**src/rtl/debug_dump_sequencer.sv**
```systemverilog
// Walks PC, register bank and data memory in that order and streams every word MSB-first
// as four UART TX bytes. Optional trailing XOR checksum byte: define DEBUG_DUMP_CHECKSUM_EN.
module debug_dump_sequencer #(
    parameter int NB_DATA    = 32,
    parameter int N_BITS     = 8,
    parameter int NB_PC      = 32,
    parameter int NB_BR_ADDR = 5,
    parameter int BR_WORDS   = 32,
    parameter int NB_DM_ADDR = 5,
    parameter int DM_WORDS   = 32
) (
    input  logic                  i_clock,
    input  logic                  i_reset,
    input  logic                  i_start,
    input  logic [2:0]            i_sel,
    output logic                  o_busy,
    output logic                  o_done,
    input  logic [NB_PC-1:0]      i_pc_value,
    output logic [NB_BR_ADDR-1:0] o_br_addr,
    output logic                  o_br_read,
    input  logic [NB_DATA-1:0]    i_br_data,
    output logic [NB_DM_ADDR-1:0] o_dm_addr,
    output logic                  o_dm_read_enable,
    input  logic [NB_DATA-1:0]    i_dm_data,
    output logic [N_BITS-1:0]     o_tx_data,
    output logic                  o_tx_start,
    input  logic                  i_tx_done
);

    localparam int NB_IDX = (NB_BR_ADDR > NB_DM_ADDR) ? NB_BR_ADDR : NB_DM_ADDR;
    localparam logic [NB_IDX-1:0] BR_LAST = NB_IDX'(BR_WORDS - 1);
    localparam logic [NB_IDX-1:0] DM_LAST = NB_IDX'(DM_WORDS - 1);
    localparam logic [NB_IDX-1:0] IDX_ONE = NB_IDX'(1);

    typedef enum logic [2:0] {
        ST_IDLE    = 3'd0,
        ST_FETCH   = 3'd1,
        ST_LATCH   = 3'd2,
        ST_SEND    = 3'd3,
        ST_WAIT_TX = 3'd4,
        ST_NEXT    = 3'd5,
        ST_CKSUM   = 3'd6,
        ST_DONE    = 3'd7
    } state_t;

    typedef enum logic [1:0] {
        SEC_PC = 2'd0,
        SEC_BR = 2'd1,
        SEC_DM = 2'd2
    } sec_t;

    state_t              r_state;
    state_t              w_state_next;
    sec_t                r_sec;
    sec_t                w_sec_next;
    logic [NB_IDX-1:0]   r_idx;
    logic [NB_IDX-1:0]   w_idx_next;
    logic [1:0]          r_sel_hi;
    logic [NB_DATA-1:0]  r_shift;
    logic [NB_DATA-1:0]  w_pc_ext;
    logic [1:0]          r_bcnt;
    logic [NB_BR_ADDR-1:0] r_br_addr;
    logic [NB_DM_ADDR-1:0] r_dm_addr;
    logic                w_sec_last;
    logic                w_last_byte;
`ifdef DEBUG_DUMP_CHECKSUM_EN
    logic [N_BITS-1:0]   r_cksum;
    logic                r_cksum_phase;
`endif

    generate
        if (NB_PC >= NB_DATA) begin : g_pc_trunc
            assign w_pc_ext = i_pc_value[NB_DATA-1:0];
        end else begin : g_pc_zext
            assign w_pc_ext = {{(NB_DATA-NB_PC){1'b0}}, i_pc_value};
        end
    endgenerate

    always_comb begin
        w_sec_last = 1'b1;
        case (r_sec)
            SEC_PC:  w_sec_last = 1'b1;
            SEC_BR:  w_sec_last = (r_idx == BR_LAST);
            SEC_DM:  w_sec_last = (r_idx == DM_LAST);
            default: w_sec_last = 1'b1;
        endcase
    end

    assign w_last_byte = (r_bcnt == 2'd3);

    always_comb begin
        w_state_next = r_state;
        w_sec_next   = r_sec;
        w_idx_next   = r_idx;
        case (r_state)
            ST_IDLE: begin
                if (i_start) begin
                    w_idx_next = '0;
                    if (i_sel[0]) begin
                        w_sec_next   = SEC_PC;
                        w_state_next = ST_FETCH;
                    end else if (i_sel[1]) begin
                        w_sec_next   = SEC_BR;
                        w_state_next = ST_FETCH;
                    end else if (i_sel[2]) begin
                        w_sec_next   = SEC_DM;
                        w_state_next = ST_FETCH;
                    end else begin
                        w_state_next = ST_DONE;
                    end
                end
            end
            ST_FETCH: w_state_next = ST_LATCH;
            ST_LATCH: w_state_next = ST_SEND;
            ST_SEND:  w_state_next = ST_WAIT_TX;
            ST_WAIT_TX: begin
                if (i_tx_done) begin
                    if (w_last_byte) begin
`ifdef DEBUG_DUMP_CHECKSUM_EN
                        w_state_next = r_cksum_phase ? ST_DONE : ST_NEXT;
`else
                        w_state_next = ST_NEXT;
`endif
                    end else begin
                        w_state_next = ST_SEND;
                    end
                end
            end
            ST_NEXT: begin
                if (!w_sec_last) begin
                    w_idx_next   = r_idx + IDX_ONE;
                    w_state_next = ST_FETCH;
                end else begin
                    // Index parks at 0 on a section change, so it never runs past a section end.
                    w_idx_next = '0;
                    if (r_sec == SEC_PC && r_sel_hi[0]) begin
                        w_sec_next   = SEC_BR;
                        w_state_next = ST_FETCH;
                    end else if (r_sec != SEC_DM && r_sel_hi[1]) begin
                        w_sec_next   = SEC_DM;
                        w_state_next = ST_FETCH;
                    end else begin
`ifdef DEBUG_DUMP_CHECKSUM_EN
                        w_state_next = ST_CKSUM;
`else
                        w_state_next = ST_DONE;
`endif
                    end
                end
            end
            ST_CKSUM: w_state_next = ST_SEND;
            ST_DONE:  w_state_next = ST_IDLE;
            default:  w_state_next = ST_IDLE;
        endcase
    end

    always_ff @(negedge i_clock) begin
        if (i_reset) begin
            r_state   <= ST_IDLE;
            r_sec     <= SEC_PC;
            r_idx     <= '0;
            r_sel_hi  <= '0;
            r_shift   <= '0;
            r_bcnt    <= '0;
            r_br_addr <= '0;
            r_dm_addr <= '0;
        end else begin
            r_state <= w_state_next;
            r_sec   <= w_sec_next;
            r_idx   <= w_idx_next;

            // Only BR/DM enables matter after the first section has been chosen.
            if (r_state == ST_IDLE && i_start) begin
                r_sel_hi <= i_sel[2:1];
            end

            if (r_state == ST_LATCH) begin
                case (r_sec)
                    SEC_PC:  r_shift <= w_pc_ext;
                    SEC_BR:  r_shift <= i_br_data;
                    default: r_shift <= i_dm_data;
                endcase
                r_bcnt <= '0;
            end else if (r_state == ST_WAIT_TX && i_tx_done && !w_last_byte) begin
                r_shift <= r_shift << N_BITS;
                r_bcnt  <= r_bcnt + 2'd1;
            end
`ifdef DEBUG_DUMP_CHECKSUM_EN
            else if (r_state == ST_CKSUM) begin
                // Count already at 3 so the checksum goes out as a single byte.
                r_shift <= {r_cksum, {(NB_DATA-N_BITS){1'b0}}};
                r_bcnt  <= 2'd3;
            end
`endif

            // Addresses are loaded on the edge entering FETCH so they are stable for the read.
            if (w_state_next == ST_IDLE) begin
                r_br_addr <= '0;
                r_dm_addr <= '0;
            end else if (w_state_next == ST_FETCH) begin
                if (w_sec_next == SEC_BR) begin
                    r_br_addr <= w_idx_next[NB_BR_ADDR-1:0];
                end
                if (w_sec_next == SEC_DM) begin
                    r_dm_addr <= w_idx_next[NB_DM_ADDR-1:0];
                end
            end
        end
    end

`ifdef DEBUG_DUMP_CHECKSUM_EN
    always_ff @(negedge i_clock) begin
        if (i_reset) begin
            r_cksum       <= '0;
            r_cksum_phase <= 1'b0;
        end else if (r_state == ST_IDLE) begin
            r_cksum       <= '0;
            r_cksum_phase <= 1'b0;
        end else if (r_state == ST_SEND && !r_cksum_phase) begin
            r_cksum <= r_cksum ^ r_shift[NB_DATA-1 -: N_BITS];
        end else if (r_state == ST_CKSUM) begin
            r_cksum_phase <= 1'b1;
        end
    end
`endif

    assign o_busy           = (r_state != ST_IDLE);
    assign o_done           = (r_state == ST_DONE);
    assign o_tx_start       = (r_state == ST_SEND);
    assign o_tx_data        = r_shift[NB_DATA-1 -: N_BITS];
    assign o_br_read        = (r_state == ST_FETCH || r_state == ST_LATCH) && (r_sec == SEC_BR);
    assign o_dm_read_enable = (r_state == ST_FETCH || r_state == ST_LATCH) && (r_sec == SEC_DM);
    assign o_br_addr        = r_br_addr;
    assign o_dm_addr        = r_dm_addr;

endmodule

```
**config.mk**
```make
export PLATFORM = asap7
export DESIGN_NAME = debug_dump_sequencer
export DESIGN_NICKNAME = d
export VERILOG_FILES = /design/src/rtl/debug_dump_sequencer.sv
export SDC_FILE = /design/constraint.sdc
export NUM_CORES = 1
export LEC_CHECK = 0
export ABC_AREA = 1
export BUFFER_PORTS_ARGS = -buffer_cell BUFx2_ASAP7_75t_R
export CORE_ASPECT_RATIO = 0.7
export CORE_MARGIN = 1
export CORE_UTILIZATION = 49
export CORNER = WC
export CTS_CLUSTER_SIZE = 8
export DETAILED_ROUTE_END_ITERATION = 7
export PLACE_DENSITY = 0.89
export SLEW_MARGIN = 20
export SYNTH_ARGS = -nofsm -noshare
export SYNTH_HDL_FRONTEND = slang
export SYNTH_SLANG_ARGS = --single-unit
```
**constraint.sdc**
```tcl
# times in ps, capacitances in fF
create_clock -name i_clock -period 420 [get_ports i_clock]
set_input_delay 42 -clock i_clock [delete_from_list [all_inputs] [get_ports i_clock]]
set_output_delay 42 -clock i_clock [all_outputs]
set_load 0.5 [all_outputs]
```
==> results of run 1 <==
[sequential cells by signal, indices dropped and copies added (netlist names)]
signal     cells
o_dm_addr      5
r_idx          5
r_bcnt         2
r_state        3
r_shift       32
r_sel_hi       2
r_sec          2
o_br_addr      5
[where the power goes]
group,leakage (nW),switching [mW],internal (mW)
clock network,14.5,0.0410,0.0274
registers,146,0.00896,0.149
logic,878,0.133,0.108
total,1040,0.183,0.285
[timing repair]
action	4_1_cts	5_1_grt
setup buffers	18	12
pin swaps	18	26
setup endpoints to repair	71	73
gates resized for setup	68	24
gates cloned	3	0
endpoints found under the hold margin	0	0
[cells in the final DEF, fill, tap and decap left out, types with 2 or more instances in the layout]
master	Yosys	routed
AND2x2	15	12
AND2x4	1	4
AND3x1	10	8
AND3x4	0	2
AO21x1	41	40
AO22x1	32	29
AO22x2	0	3
AO32x1	9	9
AOI211x1	6	6
AOI21x1	44	44
AOI22x1	3	3
BUFx2	31	162
BUFx3	5	40
BUFx4	0	5
BUFx6f	2	13
DFFLQNx1	56	55
INVx1	65	43
INVx2	3	18
INVx3	1	5
INVx4	0	2
NAND2x1	34	31
NAND2x2	3	7
NAND3x1	14	12
NAND3x2	1	3
NOR2x1	29	22
NOR2x2	3	11
NOR3x1	4	2
NOR3x2	1	4
OA211x2	5	5
OA21x2	16	16
OAI21x1	17	17
OR3x1	12	12
XOR2x2	2	2
[worst max-delay path, cell delays in order, from the launching register on]
cell and delay (ps):
DFFLQNx1 118, INVx4 23, AND3x4 46, INVx6 14, AOI21x1 21, BUFx3 30
[routing by layer]
layer,GRT usage [%],vias up,routed length (um)
M7,0,-,0
M6,0,0,0
M5,4.139,0,97
M4,3.716,99,203
M3,22.40,424,758
M2,25.82,2668,519
M1,-,1950,-
[cell usage after synthesis]
library cell,number
INVx1,65
DFFLQNx1,56
AOI21x1,44
AO21x1,41
NAND2x1,34
AO22x1,32
BUFx2,31
NOR2x1,29
OAI21x1,17
OA21x2,16
AND2x2,15
NAND3x1,14
OR3x1,12
AND3x1,10
AO32x1,9
AOI211x1,6
BUFx3,5
OA211x2,5
NOR3x1,4
AOI22x1,3
INVx2,3
NAND2x2,3
NOR2x2,3
BUFx6f,2
XOR2x2,2
AND2x4,1
BUFx4f,1
BUFx8,1
INVx3,1
NAND3x2,1
NOR3x2,1
OA22x2,1
XNOR2x2,1
[how the worst max path moves through the flow]
stage                        to  startpoint  cells past startpoint  slack [ps]
6_report       o_dm_read_enable  r_state[1]                      5        -183
5_1_grt               o_br_read  r_state[2]                      4        -190
4_1_cts               o_br_read  r_state[1]                      5        -175
3_5_place_dp       o_br_addr[3]     i_start                     10        -164
3_3_place_gp       o_dm_addr[0]     i_start                      9        -152
2_1_floorplan         o_br_read  r_state[1]                      8        -134
[logic make-up after synthesis]
kind of cell | share of synthesized area [%]
xor gates and xnor gates | 0.8558
and+or+nand+nor | 23.55
buffers and inverters | 11.33
DFF | 29.05
AOI/OAI and AO/OA | 35.22
[stage by stage]
stage | hold slack (ps) | total power, mW | util (%)
2_1_floorplan | 95.65 | 0.3303 | -
3_3_place_gp | 99.75 | 0.3652 | 63.74
3_5_place_dp | 102.6 | 0.3690 | 63.74
4_1_cts | 100.8 | 0.4547 | 67.96
5_1_grt | 107.7 | 0.4822 | 69.32
6_report | 104.7 | 0.4689 | 69.32
[cell type report]
class,count,area share [%]
clock buffer,7,1.032
sequential,56,21.41
tap,64,2.445
clock inverter,1,0.09551
multi-input combinational,307,46.74
timing repair buffer,217,23.09
inverter,69,5.177
==> run metrics, run 1 <==
worst min-delay path category reg2reg; biggest fanout along the worst timing path 3; maximum number of pins on one net before global-route repair 32; count of final hold-check violations 0; crit end category output pin; Endpoint, Worst Hold r_bcnt[0]; R2R depth 7; FP Rows 32; Horiz. Die Dim 14.80 um; TritonCTS clock tree built; Num Clock Sinks 56; HPWL after detailed placement 1083 um; arrival time of data at the critical path endpoint 561 ps; count of buffers from port buffering 125; portion of the post-synthesis area used by sequential elements 29.05%; die footprint 162.2 sq um; Post-route DRC 0; setup slack at placement -163.7 ps; count of placed standard cells including taps 682; result of the run complete, but fails checks; H-tree depth 2; final non-filler cell area 76.33 sq um; Hold Startpoint r_bcnt[0]; Reg area 16.34 sq um; post-synth cell types 33; Final Slew Violations 0; max_slew headroom 29.10%; count of warnings emitted by yosys 1; CTS Hold Bufs 0; Layout Cells excl Fill 721; number of detailed-routing iterations run before antenna repair 3; portion of synthesized cell area occupied by the leading cell type 29.05%; final weighted congestion of routability-driven global placement 0.5756; max-capacitance violation count 0; via/cell ratio 7.130; growth of design area from synthesis to finish 35.76%; capture point of the worst reg-to-reg path r_shift[18]; syn_area_per_cell 0.1199 sq um; Clock transition at path regs 41 ps; syn_nets 572; Antenna Nets Post-Route 0; initial core utilization 51.06%; Layout Skew 5.753 ps; setup repair after global routing missed its margin yes; Total Nets Final 759; vias in the first global route 4845; maximum buffer depth of the clock tree 2; data required time of the worst path 378 ps; IO Count 126; cell types with the largest area share after synthesis DFFLQNx1, AOI21x1, AO22x1; setup slack of the critical path after layout -183.2 ps; routed vias 5141; launch instance of the worst register-to-register path r_state[1]; total clock buffers created by CTS 5; share of final-layout standard cells stronger than drive strength 1 49.32%; CP startpoint kind register; class of the most critical setup path reg2out; height of the die 10.96 um; Tot GR Track Use 11.49%; slack of the worst reg-to-reg path -88 ps; # fillers 430; Area after DPL 70.19 sq um; total negative setup slack -5552 ps; synthesized instance count 469; multi-input logic area 35.68 sq um; DR iter-0 viols 62; WL/cell 2.191 um; final antenna diode count 0; Synth area leader DFFLQNx1; final setup vio count 72; leak pwr 1038 nW; worst vdd rail ir drop 2.097 mV; clock root buffer BUFx4; area inside the core boundary 110.1 sq um; worst-margin pin slew 226.9 ps; Pwr per Cell Area 6144 mW/mm^2; aggregate routed wire length 1580 um; flop and latch count out of synthesis 56; clock network latency to the later pin of the worst-skew pair 98 ps; summed instance area of the synthesized netlist 56.22 sq um; global route overflow 0; violated checks negative setup slack; wire length of the first global-routing pass 2395 um; WHS Path Cells 1
Note: power is estimated with default switching activity, not from simulation.
==> run 2: changes to the inputs <==
CORE_UTILIZATION = 50   (was 49)
CTS_BUF_LIST = BUFx8_ASAP7_75t_R   (was unset)
PLACE_DENSITY = 0.91   (was 0.89)
SETUP_SLACK_MARGIN = 50.0   (was unset)
==> run 2 against run 1 <==
Net effect:
- the flow still finishes with violations (negative setup slack)
- power up 8.9%
- die area down 1.7%
- first-iteration DRC count up 71%
- count of clock-buffer cells in the layout down 2
- clock power up 14%
- hold slack worse by 4.4 ps
- clock skew down 1.6 ps
- critical path type unchanged
- largest power group unchanged
==> run metrics, run 2 (synthesis gave the netlist of run 1 again) <==
worst-margin pin slew 119.9 ps (was 226.9 ps); aggregate routed wire length 1700 um (was 1580 um); FP Rows 32 (unchanged); H-tree depth 2 (unchanged); Largest register FFs 32 (unchanged); number of detailed-routing iterations run before antenna repair 4 (was 3); Antenna Nets Post-Route 0 (unchanged); Horiz. Die Dim 14.67 um (was 14.80 um); vias in the first global route 4876 (was 4845); count of buffers from port buffering 125 (unchanged); multi-input logic area 35.60 sq um (was 35.68 sq um); Post-route DRC 0 (unchanged); wire length of the first global-routing pass 2345 um (was 2395 um); die footprint 159.5 sq um (was 162.2 sq um); setup repair after global routing missed its margin yes (unchanged); violated checks negative setup slack (unchanged); routed vias 5425 (was 5141); HPWL after detailed placement 1090 um (was 1083 um); # fillers 379 (was 430); setup slack of the critical path after layout -183.7 ps (was -183.2 ps); share of final-layout standard cells stronger than drive strength 1 50.22% (was 49.32%); largest register by flop count r_shift (unchanged); DR iter-0 viols 106 (was 62); CP startpoint kind register (unchanged); TritonCTS clock tree built (unchanged); worst vdd rail ir drop 2.317 mV (was 2.097 mV); Num Clock Sinks 56 (unchanged); Pwr per Cell Area 6408 mW/mm^2 (was 6144 mW/mm^2); most common cell after layout, fill and taps aside BUFx2 (unchanged); class of the most critical setup path reg2out (unchanged); Reg area 16.34 sq um (unchanged); clock network latency to the later pin of the worst-skew pair 84 ps (was 98 ps); biggest fanout along the worst timing path 3 (unchanged); setup slack at placement -163.7 ps (about the same); initial core utilization 51.50% (was 51.06%); worst min-delay path category reg2reg (unchanged); M3 wirelength from detailed routing 781 um (was 758 um); arrival time of data at the critical path endpoint 562 ps (was 561 ps); Layout Skew 4.133 ps (was 5.753 ps); crit end category output pin (unchanged); WL/cell 2.294 um (was 2.191 um); maximum number of pins on one net before global-route repair 32 (unchanged); Total Nets Final 779 (was 759); max_slew headroom 62.54% (was 29.10%); total clock buffers created by CTS 5 (unchanged); M4 WL post-DR 268 um (was 203 um); Tot GR Track Use 11.33% (was 11.49%); Final Slew Violations 0 (unchanged); max-capacitance violation count 0 (unchanged); Critical-path top delay cell DFFLQNx1 (unchanged); data required time of the worst path 378 ps (about the same); global route overflow 0 (unchanged); final antenna diode count 0 (unchanged); Buf/Inv on CP 3 (unchanged); count of final hold-check violations 0 (unchanged); leak pwr 1115 nW (was 1038 nW); M2 layer wirelength in the final routing 530 um (was 519 um); maximum cell stage delay along the critical path 105 ps (was 118 ps); result of the run complete, but fails checks (unchanged); final weighted congestion of routability-driven global placement 0.5755 (was 0.5756); cell family contributing the most delay on the critical path flip-flops (unchanged); via/cell ratio 7.321 (was 7.130); IO Count 126 (unchanged); overall power after layout 510.7 uW (was 468.9 uW); height of the die 10.87 um (was 10.96 um); area inside the core boundary 109.2 sq um (was 110.1 sq um); final setup vio count 75 (was 72); Clock transition at path regs 28 ps (was 41 ps); growth of design area from synthesis to finish 41.75% (was 35.76%); list of cells traversed by the critical path INVx4 > BUFx6f > OR3x1 > AOI21x1 > BUFx3 (was INVx4 > AND3x4 > INVx6 > AOI21x1 > BUFx3); leading cell types in the layout, fill and taps excluded BUFx2, DFFLQNx1, INVx1, BUFx3, AOI21x1 (was BUFx2, DFFLQNx1, AOI21x1, INVx1); maximum buffer depth of the clock tree 2 (unchanged); clock root buffer BUFx8 (was BUFx4)
==> run 2: changes by cell type in the layout (fill, tap and decap cells not counted), moves of 4 or more <==
cell / previous run / this run
BUFx6f: 13 / 27
BUFx3: 40 / 46
INVx2: 18 / 12
BUFx4: 5 / 0
BUFx2: 162 / 158
BUFx8: 0 / 5
INVx1: 43 / 49
==> run 2: layer usage <==
metal | part of all wire [%] | vias to the layer above | global-route usage [%]
M1 | - | 1991 | -
M2 | 31 | 2736 | 25.70
M3 | 46 | 565 | 21.68
M4 | 16 | 125 | 3.838
M5 | 6.6 | 6 | 4.152
M6 | 0.18 | 2 | 0
M7 | 0.18 | - | 0
==> run 2: final cells by class <==
cell class	count	area share, %
clock buffer	5	1.098
timing repair buffer	237	25.98
tap	64	2.342
clock inverter	3	0.2744
inverter	69	5.123
multi-input combinational	307	44.68
sequential	56	20.51
==> run 2: path summary, 6_finish.rpt <==
kind | from | endpoint | slack, ps | depth (start not counted)
worst max-delay path | r_state[1] | o_dm_read_enable | -184 | 5
worst min-delay path | r_bcnt[0] | r_bcnt[0] | 100 | 1
worst max register to register | r_state[1] | o_br_addr[3] | -114 | 13
worst min register to register | r_bcnt[0] | r_bcnt[0] | 100 | 1
==> run 2: where the power goes <==
| part | leakage (nW) | internal, mW | total (mW) | switching [mW] |
|---|---|---|---|---|
| Sequential | 146 | 0.150 | 0.159 | 0.00907 |
| Clock | 19.7 | 0.0342 | 0.0782 | 0.0440 |
| Combinational | 949 | 0.130 | 0.273 | 0.142 |
==> run 2: repair_timing <==
item                                    CTS  global route
gates resized for setup                  67            50
hold buffers                              0             0
pin swaps                                16            31
cloned                                    5             1
endpoints found under the setup margin   79            76
setup buffers                            21            25
==> run 2: metrics by stage <==
stage                     cell area (sq um)  std cells  utilization (%)  setup TNS (ps)  hold slack [ps]
after floorplan                       58.29        469                -           -3833            95.65
after global placement                70.70        681            64.76           -5846            100.3
after detailed placement              70.70        681            64.76           -6082            102.5
after CTS                             75.89        715            69.51           -2484            101.4
after global routing                  79.69        741            73.00           -5658            106.2
final                                 79.69        741            73.00           -5097            100.3
==> run 3: changes to the inputs <==
CORE_ASPECT_RATIO = unset   (was 0.7)
CORE_UTILIZATION = 40   (was 50)
PLACE_DENSITY = 0.77   (was 0.91)
==> run 3 against run 2 <==
Net effect:
- the run still ends with negative setup slack unresolved
- hold slack improved by 0.74 ps
- combinational power fell by 14%
- setup slack improved by 25 ps
- clock skew rose by 0.51 ps
- count of clock-buffer cells in the layout did not move
- non-clock buffer count fell by 20
- register-to-register slack improved by 40 ps
- sequential power barely moved
- cell area fell by 3.3%
- via count fell by 11%
- die area rose by 20%
==> run metrics, run 3 (synthesis gave the netlist of run 1 again) <==
HPWL after detailed placement 1079 um (was 1090 um); result of the run complete, but fails checks (unchanged); Clock transition at path regs 29 ps (was 28 ps); M3 wirelength from detailed routing 649 um (was 781 um); aggregate routed wire length 1374 um (was 1700 um); count of buffers from port buffering 125 (unchanged); clock share of power 16.6% (was 15.3%); initial core utilization 40.95% (was 51.50%); Total Nets Final 759 (was 779); FP Rows 43 (was 32); Levels on crit path 5 (unchanged); power share of the sequential group 33.6% (was 31.1%); H-tree depth 2 (unchanged); routed vias 4816 (was 5425); Final Slew Violations 0 (unchanged); worst min-delay path category reg2reg (unchanged); Post-route DRC 0 (unchanged); via/cell ratio 6.482 (was 7.321); data required time of the worst path 378 ps (about the same); worst vdd rail ir drop 2.652 mV (was 2.317 mV); maximum buffer depth of the clock tree 2 (unchanged); setup repair after global routing missed its margin yes (unchanged); Horiz. Die Dim 13.86 um (was 14.67 um); wire length of the first global-routing pass 2192 um (was 2345 um); violated checks negative setup slack (unchanged); internal power 291.8 uW (was 314.2 uW); WHS Path Cells 1 (unchanged); Tot GR Track Use 8.641% (was 11.33%); WL/cell 1.849 um (was 2.294 um); DR iter-0 viols 77 (was 106); overall power after layout 472.2 uW (was 510.7 uW); list of cells traversed by the critical path INVx4 > AND3x4 > INVx6 > AOI21x1 > BUFx3 (was INVx4 > BUFx6f > OR3x1 > AOI21x1 > BUFx3); biggest fanout along the worst timing path 3 (unchanged); worst-margin pin slew 154.3 ps (was 119.9 ps); global route overflow 0 (unchanged); total clock buffers created by CTS 5 (unchanged); count of final hold-check violations 0 (unchanged); max_slew headroom 51.79% (was 62.54%); most common cell after layout, fill and taps aside BUFx2 (unchanged); Num Clock Sinks 56 (unchanged); TritonCTS clock tree built (unchanged); share of final-layout standard cells stronger than drive strength 1 48.55% (was 50.22%); clock network latency to the later pin of the worst-skew pair 84 ps (about the same); switching power summed over all nets 179.3 uW (was 195.4 uW); die footprint 192.0 sq um (was 159.5 sq um); final weighted congestion of routability-driven global placement 0.5654 (was 0.5755); setup slack of the critical path after layout -158.4 ps (was -183.7 ps); area inside the core boundary 137.3 sq um (was 109.2 sq um); max-capacitance violation count 0 (unchanged); total negative setup slack -4281 ps (was -5097 ps); leak pwr 1029 nW (was 1115 nW); largest register by flop count r_shift (unchanged); Buf/Inv on CP 3 (unchanged); Area after DPL 71.72 sq um (was 70.70 sq um); leading cell types in the layout, fill and taps excluded BUFx2, DFFLQNx1, INVx1, AOI21x1, AO21x1 (was BUFx2, DFFLQNx1, INVx1, BUFx3, AOI21x1); Pwr per Cell Area 6125 mW/mm^2 (was 6408 mW/mm^2); final antenna diode count 0 (unchanged); height of the die 13.86 um (was 10.87 um); Critical-path top delay cell DFFLQNx1 (unchanged); arrival time of data at the critical path endpoint 536 ps (was 562 ps); class of the most critical setup path reg2out (unchanged); final setup vio count 66 (was 75); maximum number of pins on one net before global-route repair 27 (was 32); M4 WL post-DR 127 um (was 268 um); IO Count 126 (unchanged); final non-filler cell area 77.08 sq um (was 79.69 sq um); cell family contributing the most delay on the critical path flip-flops (unchanged); R2R depth 11 (was 13); CP startpoint kind register (unchanged); combinational cell fraction of total power 49.7% (was 53.5%); growth of design area from synthesis to finish 37.11% (was 41.75%); maximum cell stage delay along the critical path 113 ps (was 105 ps); slack of the worst reg-to-reg path -74 ps (was -114 ps); number of detailed-routing iterations run before antenna repair 3 (was 4); vias in the first global route 4787 (was 4876); switching share of total power 37.98% (was 38.26%); Antenna Nets Post-Route 0 (unchanged); Layout Skew 4.641 ps (was 4.133 ps); clock root buffer BUFx8 (unchanged); Largest register FFs 32 (unchanged); crit end category output pin (unchanged); M2 layer wirelength in the final routing 498 um (was 530 um); worst hold slack after final layout 101.0 ps (was 100.3 ps)
[run 3: changes by cell type in the layout (fill, tap and decap cells not counted), sizes merged]
| cell | delta |
|---|---|
| INV | -1 |
| CKINVDC | +1 |
| BUF | -20 |
[run 3: through the flow]
| step | setup WS, ps | utilization (%) | std cells |
|---|---|---|---|
| 6_report | -158.4 | 56.14 | 743 |
| 5_1_grt | -168.1 | 56.14 | 743 |
| 4_1_cts | -156.6 | 55.22 | 734 |
| 3_5_place_dp | -154.2 | 52.24 | 707 |
| 3_3_place_gp | -145.2 | 52.24 | 707 |
| 2_1_floorplan | -134.2 | - | 469 |
[run 3: what timing repair did]
item                       4_1_cts  5_1_grt
setup buffers                   16        9
gates cloned                     3        0
gates resized for setup         48       14
hold buffers                     0        0
pin swaps                        5        4
setup endpoints to repair       79       78
[run 3: path summary, 6_finish.rpt]
| check | startpoint | endpoint |
|---|---|---|
| max | r_state[1] | o_br_read |
| min | r_bcnt[0] | r_bcnt[0] |
| max reg2reg | r_state[0] | o_br_addr[1] |
| min reg2reg | r_bcnt[0] | r_bcnt[0] |
[run 3: final cells by class]
cell class                 instances  area [sq um]
clock buffer                       5        0.8748
inverter                          69         4.097
tap                               86         2.508
fill                             647         60.22
sequential                        56         16.34
timing repair buffer             217         17.48
clock inverter                     3        0.4666
multi-input combinational        307         35.31
[run 3: power groups by stage]
stage          sequential [mW]  combinational, mW  clock (mW)
3_5_place_dp             0.163              0.214           0
4_1_cts                  0.159              0.230      0.0782
2_1_floorplan            0.161              0.173           0
5_1_grt                  0.160              0.246      0.0825
6_report                 0.159              0.235      0.0786
3_3_place_gp             0.163              0.210           0
[run 3: routing by layer]
layer | vias to the layer above | share of wire (%) | track usage (%)
M6 | 0 | 0 | 0
M7 | - | 0 | 0
M1 | 1950 | - | -
M5 | 0 | 7.2 | 4.067
M4 | 81 | 9.2 | 2.606
M3 | 277 | 47 | 17.17
M2 | 2508 | 36 | 18.41
